===== src/rtl/dp_share_arbiter.sv =====
// Round-robin sharing of one 2-stage AND/XOR datapath between requesters A and B.
// Tracks stage occupancy/ownership, drives the stage-2 enable and routes results back.
module dp_share_arbiter #(
    parameter int DATA_W = 32,
    parameter int CNT_W  = 16
) (
    input  logic              clk,
    input  logic              rst,

    input  logic              a_valid,
    output logic              a_ready,
    input  logic [DATA_W-1:0] a_in1,
    input  logic [DATA_W-1:0] a_in2,
    output logic              a_rsp_valid,
    input  logic              a_rsp_ready,

    input  logic              b_valid,
    output logic              b_ready,
    input  logic [DATA_W-1:0] b_in1,
    input  logic [DATA_W-1:0] b_in2,
    output logic              b_rsp_valid,
    input  logic              b_rsp_ready,

    output logic [DATA_W-1:0] rsp_data,

    output logic [DATA_W-1:0] dp_in1,
    output logic [DATA_W-1:0] dp_in2,
    output logic              dp_control,
    input  logic [DATA_W-1:0] dp_out,

    output logic [CNT_W-1:0]  cnt_a,
    output logic [CNT_W-1:0]  cnt_b
);

    // Handshakes: a transfer happens in a cycle where valid and ready are both high.
    // Requesters hold operands while valid and not ready; the response side holds
    // rsp_valid and rsp_data stable until rsp_ready is seen.
    localparam logic TAG_A = 1'b0;
    localparam logic TAG_B = 1'b1;

    logic              s1_v;
    logic              s1_tag;
    logic [DATA_W-1:0] s1_op1;
    logic [DATA_W-1:0] s1_op2;
    logic              s2_v;
    logic              s2_tag;
    logic              rr_pri;

    logic              rsp_fire;
    logic              load_s2;
    logic              hold;
    logic              grant_a;
    logic              grant_b;

    always_comb begin
        rsp_fire = s2_v & ((s2_tag == TAG_A) ? a_rsp_ready : b_rsp_ready);
        load_s2  = s1_v & (~s2_v | rsp_fire);
        hold     = s1_v & ~load_s2;

        grant_a = 1'b0;
        grant_b = 1'b0;
        if (!hold && !rst) begin
            if (a_valid && b_valid) begin
                grant_a = (rr_pri == TAG_A);
                grant_b = (rr_pri == TAG_B);
            end else begin
                grant_a = a_valid;
                grant_b = b_valid;
            end
        end
    end

    // Stage 1 of the datapath is free-running, so a held entry must be replayed
    // from the shadow to keep its contents intact.
    always_comb begin
        dp_in1 = '0;
        dp_in2 = '0;
        if (hold) begin
            dp_in1 = s1_op1;
            dp_in2 = s1_op2;
        end else if (grant_a) begin
            dp_in1 = a_in1;
            dp_in2 = a_in2;
        end else if (grant_b) begin
            dp_in1 = b_in1;
            dp_in2 = b_in2;
        end
    end

    assign a_ready     = grant_a;
    assign b_ready     = grant_b;
    assign dp_control  = load_s2 & ~rst;
    assign a_rsp_valid = s2_v & (s2_tag == TAG_A) & ~rst;
    assign b_rsp_valid = s2_v & (s2_tag == TAG_B) & ~rst;
    assign rsp_data    = dp_out;

    always_ff @(posedge clk) begin
        if (rst) begin
            s1_v   <= 1'b0;
            s1_tag <= TAG_A;
            s1_op1 <= '0;
            s1_op2 <= '0;
            s2_v   <= 1'b0;
            s2_tag <= TAG_A;
            rr_pri <= TAG_A;
            cnt_a  <= '0;
            cnt_b  <= '0;
        end else begin
            if (grant_a || grant_b) begin
                s1_v   <= 1'b1;
                s1_tag <= grant_b ? TAG_B : TAG_A;
                s1_op1 <= dp_in1;
                s1_op2 <= dp_in2;
                rr_pri <= grant_b ? TAG_A : TAG_B;
                if (grant_a) cnt_a <= cnt_a + 1'b1;
                if (grant_b) cnt_b <= cnt_b + 1'b1;
            end else if (!hold) begin
                s1_v <= 1'b0;
            end

            if (load_s2) begin
                s2_v   <= 1'b1;
                s2_tag <= s1_tag;
            end else if (rsp_fire) begin
                s2_v <= 1'b0;
            end
        end
    end

endmodule


===== config.mk =====
export PLATFORM = asap7
export DESIGN_NAME = dp_share_arbiter
export DESIGN_NICKNAME = d
export VERILOG_FILES = /design/src/rtl/dp_share_arbiter.sv
export SDC_FILE = /design/constraint.sdc
export NUM_CORES = 1
export LEC_CHECK = 0
export ABC_CLOCK_PERIOD_IN_PS = 500
export BUFFER_PORTS_ARGS = -buffer_cell BUFx2_ASAP7_75t_R
export CAP_MARGIN = 20
export CORE_MARGIN = 3
export CORE_UTILIZATION = 53
export CORNER = TC
export DETAILED_ROUTE_END_ITERATION = 10
export HOLD_SLACK_MARGIN = 12.0
export PLACE_DENSITY_LB_ADDON = 0.05
export SLEW_MARGIN = 15
export SYNTH_ARGS = -nofsm -noshare
export SYNTH_HDL_FRONTEND = slang
export SYNTH_SLANG_ARGS = --single-unit

===== constraint.sdc =====
# times in ps, capacitances in fF
create_clock -name clk -period 500 [get_ports clk]
set_clock_uncertainty 20 [all_clocks]
set_input_delay 75 -clock clk [delete_from_list [all_inputs] [get_ports clk]]
set_output_delay 75 -clock clk [all_outputs]
set_load 5 [all_outputs]

== Yosys cells after proc, flatten, opt, wreduce, memory -nomap -nowiden ==
Cells that the tools add are included.
Widths: inputs -> output; s select.
Word-level totals
  register bits: 101
  input bits: 166
  output and inout bits: 133
  word-level logic and storage cells: 51
Operators by class
  add/subtract/negate cells: 2
  equality and inequality tests: 1
  mux-type cells: 17
  bitwise logic cells: 14
  reductions and logical operators: 8
Operators with widths (number)
  $mux 32: 6
  $add 16x1->16 const B: 2
  $mux 1: 11
  $and 1x1->1: 8
  $not 1->1: 5
  $reduce_and 2->1: 2
  $logic_and 1x1->1: 2
  $logic_not 1->1: 2
  $ne 2x1->1 const B: 1
  $reduce_bool 2->1: 1
  $logic_or 1x1->1: 1
  $or 1x1->1: 1

== Logic depth before layout (Yosys ltp) ==
Gate-level depths: netlist of run 1.
  depth after elaboration: 12
  depth in mapped cells: 8
  depth with buffers taken out: 5

== Worst setup path before layout of run 1 ==
OpenSTA, ideal clock, no wires.
  path kind: input-to-output
  from: in rst
  to: out dp_in1[20]
  arrival: 282.8 ps
  data required time: 405.0 ps
  slack: 122.2 ps
  cell stages on the path: 8
  path buffers: 3
  cells stage by stage: BUFx6f > INVx3 > OA211x2 > BUFx2 > BUFx2 > AO22x1 > NAND2x1 > OAI21x1
Between the ends
  cells in the longest elaborated chain, start to end: 6
  elaborated cells between the ends (all ways): 7
  classes of those cells: mux (5); reduce/logical (2)
Ends and longest elaborated chain
  from (decl): line 8  | input logic rst,
  $logic_not 1->1 (*): line 62  | if (!hold && !rst) begin
  $logic_and 1x1->1 (*): line 62
  $mux 1: line 62
  $mux 32: line 84  | end else if (grant_b) begin
  $mux 32 (*): line 81  | end else if (grant_a) begin
  $mux 32 (*): line 78  | if (hold) begin
  to (decl): line 26  | output logic [DATA_W-1:0] dp_in1,
Mark *: on every way between the ends. The rest lies on a longest branch, timed or not.

== Worst setup path in the final report of run 1 ==
  from: reg s2_tag
  to: out dp_in2[12]
Between the ends
  cells in the longest elaborated chain, start to end: 12
  elaborated cells between the ends (all ways): 13
  classes of those cells: mux (6); bitwise (5); reduce/logical (2)
Ends and longest elaborated chain
  from (decl): line 46  | logic s2_tag;
  from (signal assigned): line 123  | s2_tag <= s1_tag;
  $mux 1 (*): line 56  | rsp_fire = s2_v & ((s2_tag == TAG_A) ? a_rsp_ready : b_rsp_ready);
  $and 1x1->1 (*): line 56
  $or 1x1->1 (*): line 57  | load_s2 = s1_v & (~s2_v | rsp_fire);
  $and 1x1->1 (*): line 57
  $not 1->1 (*): line 58  | hold = s1_v & ~load_s2;
  $and 1x1->1 (*): line 58
  $logic_not 1->1: line 62
  $logic_and 1x1->1: line 62
  $mux 1: line 62
  $mux 32: line 84
  $mux 32: line 81
  $mux 32 (*): line 78
  to (decl): line 27  | output logic [DATA_W-1:0] dp_in2,
Marks and branches as above.

==> results.txt, run 1 <==
Area Growth Syn to Fin -> 19.8%
Tmin final -> 489 ps
arrival time worst endpoint -> 394 ps
PortBufs -> 234
DR vias/cell -> 7.12
Finished Core Util -> 65.3%
Seq cells post-synth -> 101
Switching Fraction -> 29.7%
cell-internal power -> 387 µW
Min-Delay Endpoint -> cnt_b[4]$_SDFFE_PP0P_
RSZ-0062 raised after global routing -> false
final net count -> 1019
Routed wire per std cell -> 2.62 µm
min setup slack post-route -> 11.1 ps
Min-Delay Path Class -> primary input to flop
Die ar. -> 350 µm²
final wirelength -> 2.49 mm
clock root buffer -> BUFx4
Synth cell types -> 26
die width -> 18.7 µm
Sequential Power Share -> 47.8%
MaxCap Viol Count -> 0
clock slew at reported path FFs -> 30 ps
Power Density -> 5380 nW/µm²
Detailed Place HPWL -> 2.04 mm
Crit. End Element -> output pin
first-pass GRT wire length -> 3.64 mm
top post-synthesis cells by area -> DFFHQNx1, AO22x1, OAI21x1
sw power -> 164 µW
gr ovfl total -> 0
Yosys Warn Count -> 1
number of global-route vias before repair -> 6668
largest net degree at the start of global routing -> 73
Syn Inst Count -> 680
Clock Latency Late Sink -> 66 ps
Max Freq -> 2050 MHz
RR Startpoint -> s2_tag$_SDFFE_PP0P_
clk buf depth -> 2
Yosys top cell area share -> 34.4%
fraction of layout cells with a size suffix above 1 -> 42.1%
CP Max Fanout -> 72
period utilization -> 97.8%
Hold Vio Cnt, Final -> 0
CTS tree -> done
static leakage -> 92.4 nW
Vias -> 6760
Req. time, crit path -> 405 ps
Slew Limit Fails -> 0
standard-cell rows -> 46
cts hold-fix bufs -> 0
setup violators final -> 0
synth cell count leaders -> DFFHQNx1, NAND2x1, BUFx2
DRC -> 0
Core Area -> 157 µm²
Max-slew headroom -> 30.5%
VDD IR max -> 2.15 mV
CP Launch Type -> flop
Avg Inst Size Synth -> 0.126 µm²
Initial Utilization -> 54.6%
Synth async-reset ratio -> 0%
post-synthesis sequential area ratio -> 34.4%
Logic pwr share -> 24.0%
GP Congestion -> 0.558
count leader, synth -> DFFHQNx1
Reg2Reg Setup Slack -> 116 ps
CTS resizes -> 0
r2r endpoint -> s1_op1[18]$_SDFFE_PP0P_
CP Class -> flop to output pin
dominant cell type by area after synthesis -> DFFHQNx1
hold_sp -> rst
num ports -> 299
syn nets -> 846
Worst Tran Pin Value -> 222 ps
die height -> 18.7 µm
status -> complete, no violations
# H-tree levels -> 3
initial DRC count -> 145
GRT Total Usage -> 8.32%
Clk pwr share -> 28.2%
Worst Hold Path Cells -> 3
Post-CTS Setup Repair Bufs -> 0
TritonRoute pass-1 iters -> 4
# clock sinks -> 101
Fin Setup TNS -> 0 ps
R2R depth -> 7
Num CTS Buffers -> 9
Synth Cell Area -> 85.6 µm²
top_reg_cell synth -> DFFHQNx1
Final ANT Viol Nets -> 0
Fill cells -> 866
Antenna diodes -> 0
dpl ws -> 63.7 ps
==> flip-flops by register name, indices dropped and copies added, names as in the netlist <==
| signal | cells |
|---|---|
| s2_tag | 1 |
| s1_op1 | 32 |
| cnt_b | 16 |
| s1_tag | 1 |
| s1_v | 1 |
| s2_v | 1 |
| cnt_a | 16 |
| rr_pri | 1 |
| s1_op2 | 32 |
==> power by group through the flow <==
stage,logic (mW),registers [mW],clock network (mW)
detailed placement,0.133,0.274,0
global placement,0.132,0.274,0
CTS,0.134,0.264,0.158
floorplan,0.107,0.273,0
global route,0.139,0.264,0.165
finish,0.132,0.264,0.155
==> worst max-delay path, stage by stage, from the launching register on <==
cell and delay [ps]:
DFFHQNx1 66, AND2x2 33, AO211x2 29, BUFx6f 35, NAND2x1 60, OAI21x1 19
BUFx2 35
==> final cells by class <==
cell class / instances / area (µm²) / share of cell area [%]
multi-input combinational: 453 / 48.1 / 46.9
clock buffer: 14 / 2.00 / 1.95
clock inverter: 1 / 0.0729 / 0.0711
sequential: 101 / 29.5 / 28.7
tap: 92 / 2.68 / 2.62
timing repair buffer: 245 / 18.3 / 17.9
inverter: 43 / 1.91 / 1.86
==> worst max path at each step <==
stage | startpoint | to | slack (ps)
after CTS | s2_tag$_SDFFE_PP0P_ | dp_in2[12] | 39
after global routing | s2_tag$_SDFFE_PP0P_ | dp_in2[12] | 4
after floorplan | rst | dp_in1[20] | 122
after global placement | rst | dp_in1[25] | 67
after detailed placement | rst | dp_in1[25] | 64
final | s2_tag$_SDFFE_PP0P_ | dp_in2[12] | 11
==> logic make-up after synthesis <==
family | synth area share [%]
AO/OA/AOI/OAI | 30.6
XOR/XNOR | 1.12
flip-flops | 34.4
AND/OR/NAND/NOR | 24.4
buffers and inverters | 9.43
==> stage by stage <==
step	hold WS, ps	cell area [µm²]	power, mW	cells
3_5_place_dp	47.3	100	0.407	934
6_report	22.5	103	0.551	949
2_1_floorplan	40.1	85.6	0.380	680
3_3_place_gp	42.8	100	0.406	934
5_1_grt	17.6	103	0.568	949
4_1_cts	18.5	103	0.555	949
==> metal layers <==
metal | track usage [%] | wire [µm] | vias to the layer above
M1 | - | - | 2648
M2 | 14.3 | 731 | 3439
M3 | 14.6 | 1020 | 433
M4 | 5.74 | 381 | 234
M5 | 6.90 | 360 | 6
M6 | 0.0175 | 1 | 0
M7 | 0 | 0 | -
==> cells in the final DEF (no fill, tap or decap), types with 2 or more instances in the layout <==
cell and count:
BUFx3 7, BUFx10 2, AO22x1 64, BUFx6f 5, OAI21x1 71, OR4x2 2
INVx1 42, DFFHQNx1 101, OR3x1 17, OR5x1 7, AO21x1 2, OR4x1 15
AO211x2 2, OA211x2 4, XNOR2x2 6, BUFx4 9, BUFx2 233, NOR2x1 3
INVx3 2, OA21x2 3, NAND2x1 81, AOI211x1 3, BUFx4f 2, AND2x2 9
AND3x1 25, AOI21x1 64, OR2x2 73
Note: power is estimated with default switching activity, not from simulation.
==> run 2, diff against run 1 <==
--- a/config.mk
+++ b/config.mk
@@ -5,11 +5,11 @@
 export SDC_FILE = /design/constraint.sdc
 export NUM_CORES = 1
 export LEC_CHECK = 0
-export ABC_CLOCK_PERIOD_IN_PS = 500
+export ABC_CLOCK_PERIOD_IN_PS = 410
 export BUFFER_PORTS_ARGS = -buffer_cell BUFx2_ASAP7_75t_R
 export CAP_MARGIN = 20
 export CORE_MARGIN = 3
-export CORE_UTILIZATION = 53
+export CORE_UTILIZATION = 45
 export CORNER = TC
 export DETAILED_ROUTE_END_ITERATION = 10
 export HOLD_SLACK_MARGIN = 12.0
==> constraint.sdc (replaced) <==
# times in ps, capacitances in fF
create_clock -name clk -period 410 [get_ports clk]
set_clock_uncertainty 20 [all_clocks]
set_input_delay 61.5 -clock clk [delete_from_list [all_inputs] [get_ports clk]]
set_output_delay 61.5 -clock clk [all_outputs]
set_load 5 [all_outputs]
==> run 2 against run 1 <==
The flow now finishes with violations (setup timing). First-iteration DRC count down 6.2%. Flip-flop and latch count unchanged. Worst hold slack worse by 7.0 ps. Combinational power up 55%. Count of clock-buffer cells in the layout up 2. Global-route usage down 0.85 points. Register-to-register slack worse by 71 ps. Sequential share of layout area down 3.4 points. Cell count up 9.5%. Critical path depth unchanged. Largest power group unchanged.
==> results.txt, run 2 (synthesis gave the netlist of run 1 again) <==
status -> complete, but fails checks (was complete, no violations)
failing checks -> setup timing
Slew Limit Fails -> 0 (unchanged)
final net count -> 1100 (was 1019)
largest net degree at the start of global routing -> 69 (was 73)
clock slew at reported path FFs -> 30 ps (about the same)
Max-slew headroom -> 7.56% (was 30.5%)
Clk pwr share -> 27.8% (was 28.2%)
Reg2Reg Setup Slack -> 45 ps (was 116 ps)
Req. time, crit path -> 329 ps (was 405 ps)
arrival time worst endpoint -> 354 ps (was 394 ps)
# H-tree levels -> 3 (unchanged)
Hold Vio Cnt, Final -> 0 (unchanged)
Power Density -> 6270 nW/µm² (was 5380 nW/µm²)
die height -> 19.8 µm (was 18.7 µm)
Hold WS -> 15.5 ps (was 22.5 ps)
crit path cell chain -> OA211x2 -> BUFx16f -> AO22x1 -> NAND2x2 -> OAI21x1 -> BUFx2 (was AND2x2 -> AO211x2 -> BUFx6f -> NAND2x1 -> OAI21x1 -> BUFx2)
first-pass GRT wire length -> 3.69 mm (was 3.64 mm)
Critical Path Max Stage Delay -> 65 ps (was 66 ps)
Crit. End Element -> output pin (unchanged)
num ports -> 299 (unchanged)
standard-cell rows -> 50 (was 46)
M2 WL -> 873 µm (was 731 µm)
Num CTS Buffers -> 9 (unchanged)
min setup slack post-route -> -25.4 ps (was 11.1 ps)
delay-heaviest family, CP -> compound AO/OA/AOI/OAI gates (was simple AND/OR/NAND/NOR gates)
cell-internal power -> 512 µW (was 387 µW)
MaxCap Viol Count -> 0 (unchanged)
Die ar. -> 392 µm² (was 350 µm²)
Worst Tran Pin Value -> 296 ps (was 222 ps)
CP Max Fanout -> 68 (was 72)
DR vias/cell -> 7.01 (was 7.12)
static leakage -> 117 nW (was 92.4 nW)
initial DRC count -> 136 (was 145)
number of global-route vias before repair -> 6629 (was 6668)
Placement Cell Area -> 101 µm² (was 100 µm²)
Final ANT Viol Nets -> 0 (unchanged)
Routed wire per std cell -> 2.59 µm (was 2.62 µm)
Vias -> 7280 (was 6760)
Sequential Power Share -> 44.2% (was 47.8%)
Fill cells -> 1028 (was 866)
post-route design area -> 116 µm² (was 103 µm²)
gr ovfl total -> 0 (unchanged)
placed insts -> 943 (was 934)
CTS tree -> done (unchanged)
Initial Utilization -> 46.2% (was 54.6%)
Max Freq -> 2300 MHz
Tmin final -> 435 ps
final wirelength -> 2.69 mm (was 2.49 mm)
commonest non-fill, non-tap cell in the layout -> BUFx2 (unchanged)
VDD IR max -> 2.35 mV (was 2.15 mV)
sw power -> 216 µW (was 164 µW)
RSZ-0062 raised after global routing -> true (was false)
Detailed Place HPWL -> 1.97 mm (was 2.04 mm)
Power Total -> 728 µW (was 551 µW)
TritonRoute pass-1 iters -> 2 (was 4)
period utilization -> 106%
PortBufs -> 234 (unchanged)
Core Area -> 185 µm² (was 157 µm²)
CP Class -> flop to output pin (unchanged)
Buf+Inv Stages, Crit Path -> 2 (unchanged)
top flop regs -> s1_op1: 32 flops, s1_op2: 32 flops (unchanged)
fraction of layout cells with a size suffix above 1 -> 58.6% (was 42.1%)
routed wl M3 -> 1.12 mm (was 1.02 mm)
clk buf depth -> 2 (unchanged)
fin cells -> 1039 (was 949)
# clock sinks -> 101 (unchanged)
clock root buffer -> BUFx4 (unchanged)
M4 WL -> 371 µm (was 381 µm)
Antenna diodes -> 0 (unchanged)
GRT Total Usage -> 7.47% (was 8.32%)
GP Congestion -> 0.552 (was 0.558)
die width -> 19.8 µm (was 18.7 µm)
Logic pwr share -> 28.0% (was 24.0%)
setup violators final -> 39 (was 0)
DRC -> 0 (unchanged)
Clock Latency Late Sink -> 67 ps (was 66 ps)
CP Launch Type -> flop (unchanged)
Min-Delay Path Class -> primary input to flop (unchanged)
critical path's slowest cell -> DFFHQNx1 (unchanged)
Switching Fraction -> 29.6% (was 29.7%)
Area Growth Syn to Fin -> 35.8% (was 19.8%)
Finished Core Util -> 62.8% (was 65.3%)
most frequent cells in the layout -> BUFx2, DFFHQNx1, BUFx3 (was BUFx2, DFFHQNx1, NAND2x1)
[run 2: worst register-to-register path, stage delays in order (launching register included)]
cell and delay (ps):
DFFHQNx1 66, INVx2 12, OA211x2 39, BUFx6f 24, BUFx12f 22, BUFx6f 21
OA21x2 26, BUFx3 48, OR2x2 48, AOI21x1 13, BUFx2 20
[run 2: per-layer routing]
layer | part of all wire [%] | track usage [%] | up-vias
M7 | 0 | 0 | -
M6 | 0.074 | 0.124 | 0
M5 | 12 | 6.11 | 12
M4 | 14 | 5.19 | 203
M3 | 42 | 12.3 | 453
M2 | 32 | 13.8 | 3798
M1 | - | - | 2814
[run 2: worst paths after layout]
check	start	to	depth (start not counted)
setup / recovery	rr_pri$_SDFFE_PP0P_	dp_in1[20]	6
hold / removal	b_in1[4]	s1_op1[4]$_SDFFE_PP0P_	4
setup reg to reg	rr_pri$_SDFFE_PP0P_	s1_op1[18]$_SDFFE_PP0P_	10
hold reg to reg	cnt_b[7]$_SDFFE_PP0P_	cnt_b[7]$_SDFFE_PP0P_	1
[run 2: final cells by class]
class                   count  area, µm²  area share [%]
flip-flops and latches    101       29.5            25.3
well taps                 100       2.92            2.51
multi-input cells         454       52.4            45.0
repair buffers            325       27.3            23.5
inverters                  43       1.94            1.67
clock buffers              16       2.27            1.96
[run 2: through the flow]
stage	setup slack, ps	setup TNS (ps)
2_1_floorplan	59.2	0
3_3_place_gp	16.4	0
3_5_place_dp	16.5	0
4_1_cts	-1.77	-7.27
5_1_grt	-24.4	-563
6_report	-25.4	-467
[run 2: power by group through the flow]
stage / logic, mW / clock network (mW) / registers [mW]
finish: 0.204 / 0.203 / 0.322
global route: 0.212 / 0.214 / 0.322
CTS: 0.169 / 0.206 / 0.321
detailed placement: 0.162 / 0 / 0.334
global placement: 0.161 / 0 / 0.334
floorplan: 0.131 / 0 / 0.333
[run 2: what timing repair did]
item | in CTS | in global routing
setup buffers | 4 | 18
endpoints found under the hold margin | 5 | 33
pin swaps | 1 | 58
endpoints found under the setup margin | 66 | 66
hold buffers | 4 | 47
cloned | 1 | 6
gates resized for setup | 33 | 157
==> run 3, diff against run 2 <==
--- a/config.mk
+++ b/config.mk
@@ -13,8 +13,9 @@
 export CORNER = TC
 export DETAILED_ROUTE_END_ITERATION = 10
 export HOLD_SLACK_MARGIN = 12.0
+export MAX_ROUTING_LAYER = M5
 export PLACE_DENSITY_LB_ADDON = 0.05
-export SLEW_MARGIN = 15
+export SETUP_SLACK_MARGIN = 2.0
 export SYNTH_ARGS = -nofsm -noshare
 export SYNTH_HDL_FRONTEND = slang
 export SYNTH_SLANG_ARGS = --single-unit
==> run 3 against run 2 <==
The run still ends with setup timing unresolved. Fmax up 5.3%. Worst hold slack worse by 1.3 ps. Register-to-register slack improved by 2 ps. Non-clock buffer count increased by 1. Critical endpoint is now dp_in2[10]. Highest routed layer is now M5.
==> results.txt, run 3 (synthesis gave the netlist of run 1 again) <==
status -> complete, but fails checks (unchanged)
failing checks -> setup timing (unchanged)
top flop regs -> s1_op1: 32 flops, s1_op2: 32 flops (unchanged)
first-pass GRT wire length -> 3.69 mm (about the same)
GP Congestion -> 0.611 (was 0.552)
M2 usage -> 14.9% (was 13.8%)
arrival time worst endpoint -> 332 ps (was 354 ps)
Antenna diodes -> 0 (unchanged)
Slew Limit Fails -> 0 (unchanged)
Power Density -> 6090 nW/µm² (was 6270 nW/µm²)
min setup slack post-route -> -3.49 ps (was -25.4 ps)
final net count -> 1100 (unchanged)
CP Max Fanout -> 68 (unchanged)
VDD IR max -> 2.23 mV (was 2.35 mV)
post-route design area -> 115 µm² (was 116 µm²)
Hold Vio Cnt, Final -> 0 (unchanged)
dpl ws -> 25.7 ps (was 16.5 ps)
Initial Utilization -> 46.2% (unchanged)
standard-cell rows -> 50 (unchanged)
Area Growth Syn to Fin -> 34.8% (was 35.8%)
Detailed Place HPWL -> 1.96 mm (was 1.97 mm)
Placement Cell Area -> 101 µm² (unchanged)
die height -> 19.8 µm (unchanged)
fraction of layout cells with a size suffix above 1 -> 57.1% (was 58.6%)
DR vias/cell -> 6.87 (was 7.01)
Min-Delay Path Class -> primary input to flop (unchanged)
delay-heaviest family, CP -> compound AO/OA/AOI/OAI gates (unchanged)
DRC -> 0 (unchanged)
# clock sinks -> 101 (unchanged)
most frequent cells in the layout -> BUFx2, DFFHQNx1, OR2x2 (was BUFx2, DFFHQNx1, BUFx3)
Fill cells -> 983 (was 1028)
M2 WL -> 924 µm (was 873 µm)
Routed wire per std cell -> 2.52 µm (was 2.59 µm)
routed wl M3 -> 1.08 mm (was 1.12 mm)
Req. time, crit path -> 329 ps (about the same)
MaxCap Viol Count -> 0 (unchanged)
Die ar. -> 392 µm² (unchanged)
GR Layer Usage M3 -> 13.0% (was 12.3%)
die width -> 19.8 µm (unchanged)
static leakage -> 115 nW (was 117 nW)
clock slew at reported path FFs -> 30 ps (about the same)
Max-slew headroom -> 39.0% (was 7.56%)
GRT Total Usage -> 9.74% (was 7.47%)
Tmin final -> 413 ps (was 435 ps)
clock root buffer -> BUFx4 (unchanged)
Num CTS Buffers -> 9 (unchanged)
# H-tree levels -> 3 (unchanged)
PortBufs -> 234 (unchanged)
CTS tree -> done (unchanged)
RSZ-0062 raised after global routing -> true (unchanged)
num ports -> 299 (unchanged)
Vias -> 7140 (was 7280)
Critical Path Max Stage Delay -> 62 ps (was 65 ps)
fin cells -> 1039 (unchanged)
Buf+Inv Stages, Crit Path -> 3 (was 2)
setup violators final -> 13 (was 39)
Crit. End Element -> output pin (unchanged)
initial DRC count -> 113 (was 136)
most used routing layer -> M2 (unchanged)
CP Launch Type -> flop (unchanged)
M4 Use GR -> 4.04% (was 5.19%)
Final ANT Viol Nets -> 0 (unchanged)
M4 WL -> 293 µm (was 371 µm)
commonest non-fill, non-tap cell in the layout -> BUFx2 (unchanged)
period utilization -> 101% (was 106%)
largest net degree at the start of global routing -> 69 (unchanged)
critical path's slowest cell -> DFFHQNx1 (unchanged)
TritonRoute pass-1 iters -> 3 (was 2)
placed insts -> 943 (unchanged)
clk buf depth -> 2 (unchanged)
crit path cell chain -> BUFx3 -> OA211x2 -> BUFx16f -> AO22x2 -> NAND2x2 -> OAI21x1 -> BUFx6f (was OA211x2 -> BUFx16f -> AO22x1 -> NAND2x2 -> OAI21x1 -> BUFx2)
Worst Tran Pin Value -> 195 ps (was 296 ps)
CP Class -> flop to output pin (unchanged)
gr ovfl total -> 0 (unchanged)
Core Area -> 185 µm² (unchanged)
number of global-route vias before repair -> 6608 (was 6629)
final wirelength -> 2.62 mm (was 2.69 mm)
Clock Latency Late Sink -> 68 ps (was 67 ps)
Max Freq -> 2420 MHz (was 2300 MHz)
==> run 3: area by class of cell <==
cell class / count / area [µm²] / area share, %
Multi-Input combinational cell: 453 / 52.2 / 45.2
Sequential cell: 101 / 29.5 / 25.5
Timing Repair Buffer: 326 / 26.9 / 23.3
Tap cell: 100 / 2.92 / 2.53
Inverter: 43 / 1.92 / 1.67
Clock buffer: 13 / 1.71 / 1.48
Clock inverter: 3 / 0.292 / 0.253
==> run 3: path summary, 6_finish.rpt <==
| path | start | to | slack (ps) | cells after the start |
|---|---|---|---|---|
| worst max-delay path | rr_pri$_SDFFE_PP0P_ | dp_in2[10] | -3 | 7 |
| worst max register to register | s2_tag$_SDFFE_PP0P_ | s1_op1[21]$_SDFFE_PP0P_ | 47 | 9 |
| worst min-delay path | a_in1[2] | s1_op1[2]$_SDFFE_PP0P_ | 14 | 4 |
| worst min register to register | cnt_b[7]$_SDFFE_PP0P_ | cnt_b[7]$_SDFFE_PP0P_ | 44 | 1 |
==> run 3: repair_timing <==
action / CTS / global route
pin swaps: 1 / 39
cloned: 1 / 4
endpoints found under the setup margin: 66 / 65
hold buffers: 17 / 40
setup buffers: 9 / 9
resized for setup: 37 / 106
hold endpoints to repair: 23 / 30
==> run 3: worst min-delay path, cell delays in order <==
cell     delay (ps)
BUFx2            15
AO22x1           21
NAND2x2          12
AOI21x1          10
==> run 3: through the flow <==
stage          util, %  TNS [ps]  power, mW  hold slack [ps]
2_1_floorplan        -         0      0.463             40.1
3_3_place_gp      54.5         0      0.495             44.6
3_5_place_dp      54.5         0      0.497             44.5
4_1_cts           57.9         0      0.683             12.2
5_1_grt           62.3      -669      0.723             12.0
6_report          62.3     -16.2      0.702             14.1
==> run 3: routing by layer <==
metal,share of wire (%),up-vias
M7,0,-
M6,0,0
M2,35,3673
M5,12,0
M3,41,429
M1,-,2811
M4,11,227
==> run 3: where the power goes <==
| group | internal (mW) | switching, mW | leakage, nW | total, mW |
|---|---|---|---|---|
| logic | 0.0898 | 0.106 | 89.4 | 0.196 |
| registers | 0.310 | 0.0108 | 22.5 | 0.321 |
| clock network | 0.0832 | 0.102 | 2.59 | 0.185 |
